===== src/rtl/cache_tb_pkg.sv =====
// Shared types and the address-derived data pattern for the cache traffic generator.
package cache_tb_pkg;

    typedef enum logic [1:0] {
        MODE_READ       = 2'd0,
        MODE_WRITE      = 2'd1,
        MODE_WRITE_READ = 2'd2,
        MODE_RSVD       = 2'd3
    } mode_t;

    typedef enum logic [1:0] {
        ST_IDLE  = 2'd0,
        ST_WRITE = 2'd1,
        ST_READ  = 2'd2,
        ST_DONE  = 2'd3
    } state_t;

    localparam logic [31:0] PATTERN_XOR = 32'hA5A5_A5A5;

    // Computed wide; callers truncate to their own data width.
    function automatic logic [63:0] pattern(input logic [63:0] addr);
        return addr ^ 64'(PATTERN_XOR);
    endfunction

endpackage


===== src/rtl/cache_traffic_checker.sv =====
// Compares completed read data against the expected pattern and counts mismatches (saturating).
module cache_traffic_checker #(
    parameter int unsigned DATA_W = 32
) (
    input  logic              clk,
    input  logic              rst_n,
    input  logic              clear,
    input  logic              compare,
    input  logic [DATA_W-1:0] read_data,
    input  logic [DATA_W-1:0] expected,
    output logic [15:0]       error_count
);

    always_ff @(posedge clk or negedge rst_n) begin
        if (!rst_n) begin
            error_count <= 16'h0;
        end else if (clear) begin
            error_count <= 16'h0;
        end else if (compare && (read_data != expected) && (error_count != 16'hFFFF)) begin
            error_count <= error_count + 16'd1;
        end
    end

endmodule


===== src/rtl/cache_traffic_gen.sv =====
// Strided read/write/write-then-verify traffic generator for the cache CPU port.
// Read-data checking is built only when CACHE_TRAFFIC_GEN_CHECK_EN is defined.
module cache_traffic_gen
    import cache_tb_pkg::*;
#(
    parameter int unsigned ADDR_W     = 15,
    parameter int unsigned DATA_W     = 32,
    parameter int unsigned START_ADDR = 1024,
    parameter int unsigned NUM_ACCESS = 8192,
    parameter int unsigned STRIDE     = 1
) (
    input  logic              clk,
    input  logic              rst_n,
    input  logic              start,
    input  logic [1:0]        mode,
    input  logic              cache_ready,
    input  logic [DATA_W-1:0] read_data,
    output logic              cache_read,
    output logic              cache_write,
    output logic [ADDR_W-1:0] address,
    output logic [DATA_W-1:0] write_data,
    output logic              busy,
    output logic              done,
    output logic [15:0]       error_count,
    output logic [31:0]       cycle_count
);

    localparam int unsigned       CNT_W = $clog2(NUM_ACCESS + 1);
    localparam logic [ADDR_W-1:0] START = ADDR_W'(START_ADDR);
    localparam logic [ADDR_W-1:0] STEP  = ADDR_W'(STRIDE);
    localparam logic [CNT_W-1:0]  LAST  = CNT_W'(NUM_ACCESS - 1);

    state_t            state, state_n;
    logic [CNT_W-1:0]  cnt, cnt_n;
    logic              wr_rd, wr_rd_n;
    logic [ADDR_W-1:0] addr_n;
    logic              rd_n, wr_n, busy_n, done_n;
    logic              clear_c;

    // Next-state and next-output decode; request lines follow the state they enter.
    always_comb begin
        state_n = state;
        cnt_n   = cnt;
        wr_rd_n = wr_rd;
        addr_n  = address;
        rd_n    = cache_read;
        wr_n    = cache_write;
        busy_n  = busy;
        done_n  = done;
        clear_c = 1'b0;
        unique case (state)
            ST_IDLE, ST_DONE: begin
                if (start) begin
                    clear_c = 1'b1;
                    addr_n  = START;
                    cnt_n   = '0;
                    busy_n  = 1'b1;
                    done_n  = 1'b0;
                    wr_rd_n = (mode == MODE_WRITE_READ);
                    if ((mode == MODE_WRITE) || (mode == MODE_WRITE_READ)) begin
                        state_n = ST_WRITE;
                        wr_n    = 1'b1;
                        rd_n    = 1'b0;
                    end else begin
                        state_n = ST_READ;
                        wr_n    = 1'b0;
                        rd_n    = 1'b1;
                    end
                end
            end
            ST_WRITE, ST_READ: begin
                if (cache_ready) begin
                    addr_n = address + STEP;
                    cnt_n  = cnt + CNT_W'(1);
                    if (cnt == LAST) begin
                        if ((state == ST_WRITE) && wr_rd) begin
                            state_n = ST_READ;
                            addr_n  = START;
                            cnt_n   = '0;
                            wr_n    = 1'b0;
                            rd_n    = 1'b1;
                        end else begin
                            state_n = ST_DONE;
                            wr_n    = 1'b0;
                            rd_n    = 1'b0;
                            busy_n  = 1'b0;
                            done_n  = 1'b1;
                        end
                    end
                end
            end
            default: state_n = ST_IDLE;
        endcase
    end

    always_ff @(posedge clk or negedge rst_n) begin
        if (!rst_n) begin
            state       <= ST_IDLE;
            cnt         <= '0;
            wr_rd       <= 1'b0;
            address     <= START;
            write_data  <= DATA_W'(pattern(64'(START)));
            cache_read  <= 1'b0;
            cache_write <= 1'b0;
            busy        <= 1'b0;
            done        <= 1'b0;
            cycle_count <= 32'h0;
        end else begin
            state       <= state_n;
            cnt         <= cnt_n;
            wr_rd       <= wr_rd_n;
            address     <= addr_n;
            write_data  <= DATA_W'(pattern(64'(addr_n)));
            cache_read  <= rd_n;
            cache_write <= wr_n;
            busy        <= busy_n;
            done        <= done_n;
            if (clear_c) begin
                cycle_count <= 32'h0;
            end else if (busy && (cycle_count != 32'hFFFF_FFFF)) begin
                cycle_count <= cycle_count + 32'd1;
            end
        end
    end

`ifdef CACHE_TRAFFIC_GEN_CHECK_EN
    // write_data always holds pattern(address), so it doubles as the expected read value.
    cache_traffic_checker #(
        .DATA_W (DATA_W)
    ) u_checker (
        .clk         (clk),
        .rst_n       (rst_n),
        .clear       (clear_c),
        .compare     (cache_read & cache_ready),
        .read_data   (read_data),
        .expected    (write_data),
        .error_count (error_count)
    );
`else
    logic unused_read_data;
    assign unused_read_data = ^read_data;
    assign error_count      = 16'h0;
`endif

endmodule


===== config.mk =====
export PLATFORM = asap7
export DESIGN_NAME = cache_traffic_gen
export DESIGN_NICKNAME = d
export VERILOG_FILES = /design/src/rtl/cache_tb_pkg.sv /design/src/rtl/cache_traffic_checker.sv /design/src/rtl/cache_traffic_gen.sv
export SDC_FILE = /design/constraint.sdc
export NUM_CORES = 1
export LEC_CHECK = 0
export CAP_MARGIN = 10
export CORE_ASPECT_RATIO = 1.1
export CORE_MARGIN = 0.75
export CORE_UTILIZATION = 45
export CORNER = BC
export DETAILED_ROUTE_END_ITERATION = 16
export DONT_BUFFER_PORTS = 1
export MAX_ROUTING_LAYER = M5
export PLACE_DENSITY = 0.62
export SETUP_SLACK_MARGIN = 2.0
export SLEW_MARGIN = 10
export SYNTH_ARGS = -nofsm -noshare
export SYNTH_HDL_FRONTEND = slang
export SYNTH_SLANG_ARGS = --single-unit

===== constraint.sdc =====
# times in ps, capacitances in fF
create_clock -name clk -period 270 [get_ports clk]
set_input_delay 27 -clock clk [delete_from_list [all_inputs] [get_ports clk]]
set_output_delay 27 -clock clk [all_outputs]
set_load 5 [all_outputs]

==> insert_results.sql <==
INSERT INTO impl_metrics (metric_group, metric, value, unit) VALUES
('drt', 'drt.antenna.violating_nets', '0', ''),
('critical_path', 'critical_path.reg2reg.endpoint', 'cycle_count[8]', ''),
('run', 'max_cap_violations', '0', ''),
('clock_network', 'clock_sinks', '75', ''),
('drt', 'drc', '0', ''),
('sta', 'hold_viol', '0', ''),
('clock_network', 'clk_latency', '48', 'ps'),
('drt', 'drt-total-wl', '1200', 'µm'),
('global_route', 'first_global_vias', '4063', ''),
('critical_path', 'critical_path.endpoint_type', 'flip-flop', ''),
('layout', 'antennaDiodeCount', '0', ''),
('power', 'static-leakage-power', '32.8', 'nW'),
('floorplan', 'core_area', '142', 'µm²'),
('clock_network', 'cts_post_setup_buffers_inserted', '0', ''),
('status', 'outcome', 'finished, final reports clean', ''),
('logic_synthesis', 'postSynthCellCount', '473', ''),
('clock_network', 'cts-buffers-inserted', '9', ''),
('logic_synthesis', 'synth_sequential_area_ratio', '43.9', '%'),
('drt', 'wire_per_inst', '1.85', 'µm'),
('logic_synthesis', 'synth_top_area_share', '43.9', '%'),
('power', 'total_power', '1.44', 'mW'),
('power', 'seq_power_share', '33.2', '%'),
('clock_network', 'clock_path_buffers', '2', ''),
('power', 'power.density', '20100', 'nW/µm²'),
('min_path', 'hold_end', 'wr_rd', ''),
('sta', 'final_worst_path_cycle_share', '90.8', '%'),
('power', 'p_sw_share', '43.2', '%'),
('drt', 'routed-via-count', '4329', ''),
('sta', 'maxSlewHeadroom', '67.2', '%'),
('critical_path', 'data_required_time_of_the_worst_path', '304', 'ps'),
('logic_synthesis', 'synthTopCellsByArea', 'DFFASRHQNx1_ASAP7_75t_R, BUFx2_ASAP7_75t_R, INVx1_ASAP7_75t_R', ''),
('logic_synthesis', 'yosysTopAreaCell', 'DFFASRHQNx1_ASAP7_75t_R', ''),
('layout', 'nets', '590', ''),
('sta', 'timing.final.setup_violations', '0', ''),
('floorplan', 'dieArea', '182', 'µm²'),
('clock_network', 'clk_transition_reported_paths', '18', 'ps'),
('global_route', 'largest_net_degree_at_the_start_of_global_routing', '76', ''),
('drt', 'dr.first_iter.drc_count', '103', ''),
('critical_path', 'critPathLaunchType', 'flip-flop', ''),
('power', 'comb_power_share', '42.0', '%'),
('global_route', 'globalRouteOverflowTotal', '0', ''),
('logic_synthesis', 'yosys.cell_types.count', '42', ''),
('sta', 'setup-tns-final', '0', 'ps'),
('layout', 'final_core_utilization', '50.5', '%'),
('drt', 'drt_pre_antenna_iters', '4', ''),
('floorplan', 'top_level_ports', '137', ''),
('floorplan', 'placement_rows', '46', ''),
('sta', 'rsz_0062_raised_after_global_routing', 'false', ''),
('floorplan', 'fp.dieW', '12.9', 'µm'),
('drt', 'viasPerCell', '6.67', ''),
('power', 'power.switching', '621', 'µW'),
('global_route', 'grt_first_pass_wirelength', '1930', 'µm'),
('sta', 'holdWs', '3.18', 'ps'),
('min_path', 'timing.hold.worst_path_depth', '4', ''),
('place', 'place_congestion', '0.577', ''),
('min_path', 'hold_path_class', 'in2reg', ''),
('place', 'portBuffers', '0', ''),
('sta', 'clock-skew-final', '3.18', 'ps'),
('place', 'dpl.hpwl', '865', 'µm'),
('logic_synthesis', 'synth_area', '64.8', 'µm²'),
('critical_path', 'worst-setup-path-type', 'reg2reg', ''),
('critical_path', 'reg2reg_setup_slack', '25', 'ps'),
('clock_network', 'cts_max_level', '3', ''),
('sta', 'slew_violations', '0', ''),
('power', 'worst_ir_drop_vdd', '5.40', 'mV'),
('place', 'placement.cell_area', '68.5', 'µm²'),
('global_route', 'track_usage', '10.9', '%'),
('logic_synthesis', 'top_ff_cell_synth', 'DFFASRHQNx1_ASAP7_75t_R', ''),
('logic_synthesis', 'async_s_r_ff_share_synth', '100', '%'),
('critical_path', 'reg2reg_depth', '5', ''),
('layout', 'area_growth', '10.3', '%');
critical path, stage by stage, from the launching register on:
cell	delay (ps)
DFFASRHQNx1_ASAP7_75t_R	54
OR5x1_ASAP7_75t_R	39
OR4x1_ASAP7_75t_R	48
NOR3x2_ASAP7_75t_R	41
OR3x1_ASAP7_75t_R	23
AND3x1_ASAP7_75t_R	19
per-stage QoR:
stage          worst slack, ps  std cells
2_1_floorplan             43.2        579
3_3_place_gp              33.0        624
3_5_place_dp              32.8        624
4_1_cts                   29.0        647
5_1_grt                   20.9        649
6_report                  24.9        649
synth_stat cells, drive strengths merged, types with 2 or more instances:
cell type,n
OR5,3
OA21,16
OR2,12
BUF,57
OR3,28
NAND3,3
AND4,7
XOR2,3
AO22,2
AO21,34
INV,75
AOI211,4
AND2,12
NOR3,4
XNOR2,9
AOI21,18
AND3,15
DFFASRHQN,75
AO32,2
NOR2,15
AOI22,3
AND5,3
NAND2,11
OA211,14
OAI21,20
OR4,22
kinds of logic (layout without fill, tap and decap cells):
logic type      count (synthesis)  after routing  synth area share (%)
simple gates                  135            135                  20.8
buf+inv                       132            110                  12.1
compound gates                117            117                  20.1
flops                          75             75                  43.9
xor+xnor                       12             12                  2.99
other cells                     2            108                 0.135
power by group through the flow:
stage	logic, mW	clock network, mW	registers (mW)
2_1_floorplan	0.565	0	0.479
3_3_place_gp	0.585	0	0.485
3_5_place_dp	0.591	0	0.487
4_1_cts	0.607	0.363	0.478
5_1_grt	0.633	0.375	0.483
6_report	0.604	0.357	0.478
sequential cells by signal (all words and copies together), names as in the netlist:
| register | count |
|---|---|
| address | 14 |
| busy | 1 |
| cache_read | 1 |
| cache_write | 1 |
| cnt | 14 |
| cycle_count | 32 |
| done | 1 |
| state | 2 |
| wr_rd | 1 |
| write_data | 8 |
area by class of cell:
| cell class | count | area [µm²] |
|---|---|---|
| multi-input combinational | 264 | 28.5 |
| tap | 92 | 2.68 |
| inverter | 75 | 3.28 |
| tie | 108 | 4.72 |
| fill | 778 | 70.1 |
| timing repair buffer | 19 | 1.63 |
| sequential | 75 | 28.4 |
| clock inverter | 1 | 0.102 |
| clock buffer | 15 | 2.14 |
routing by layer:
layer | up-vias | routed length, µm | GRT usage (%)
M6 | 0 | 0 | -
M4 | 88 | 105 | 3.33
M2 | 2381 | 407 | 16.6
M7 | - | 0 | -
M5 | 0 | 70 | 3.47
M1 | 1610 | - | -
M3 | 250 | 615 | 17.6
how the worst max path moves through the flow:
stage	start	endpoint
2_1_floorplan	cycle_count[22]	cycle_count[25]
3_3_place_gp	cycle_count[25]	cycle_count[3]
3_5_place_dp	cycle_count[25]	cycle_count[3]
4_1_cts	cycle_count[25]	cycle_count[3]
5_1_grt	cycle_count[25]	cycle_count[0]
6_report	cycle_count[25]	cycle_count[8]
placed cells by master (no fill, tap or decap), drive strengths merged:
master,count
AOI22,3
OR3,28
OR2,12
OAI21,20
OR4,22
AOI211,4
INV,76
AOI21,18
NOR2,15
AO22,2
XOR2,3
AO32,2
NAND3,3
TIEHI,84
AOI221,1
DFFASRHQN,75
AND4,7
BUF,34
OAI22,1
AND3,15
AND2,12
TIELO,24
OA31,1
OA211,14
OR5,3
OA22,1
OA21,16
NOR3,4
XNOR2,9
AO21,34
NAND2,11
AND5,3
Note: power is estimated with default switching activity, not from simulation.
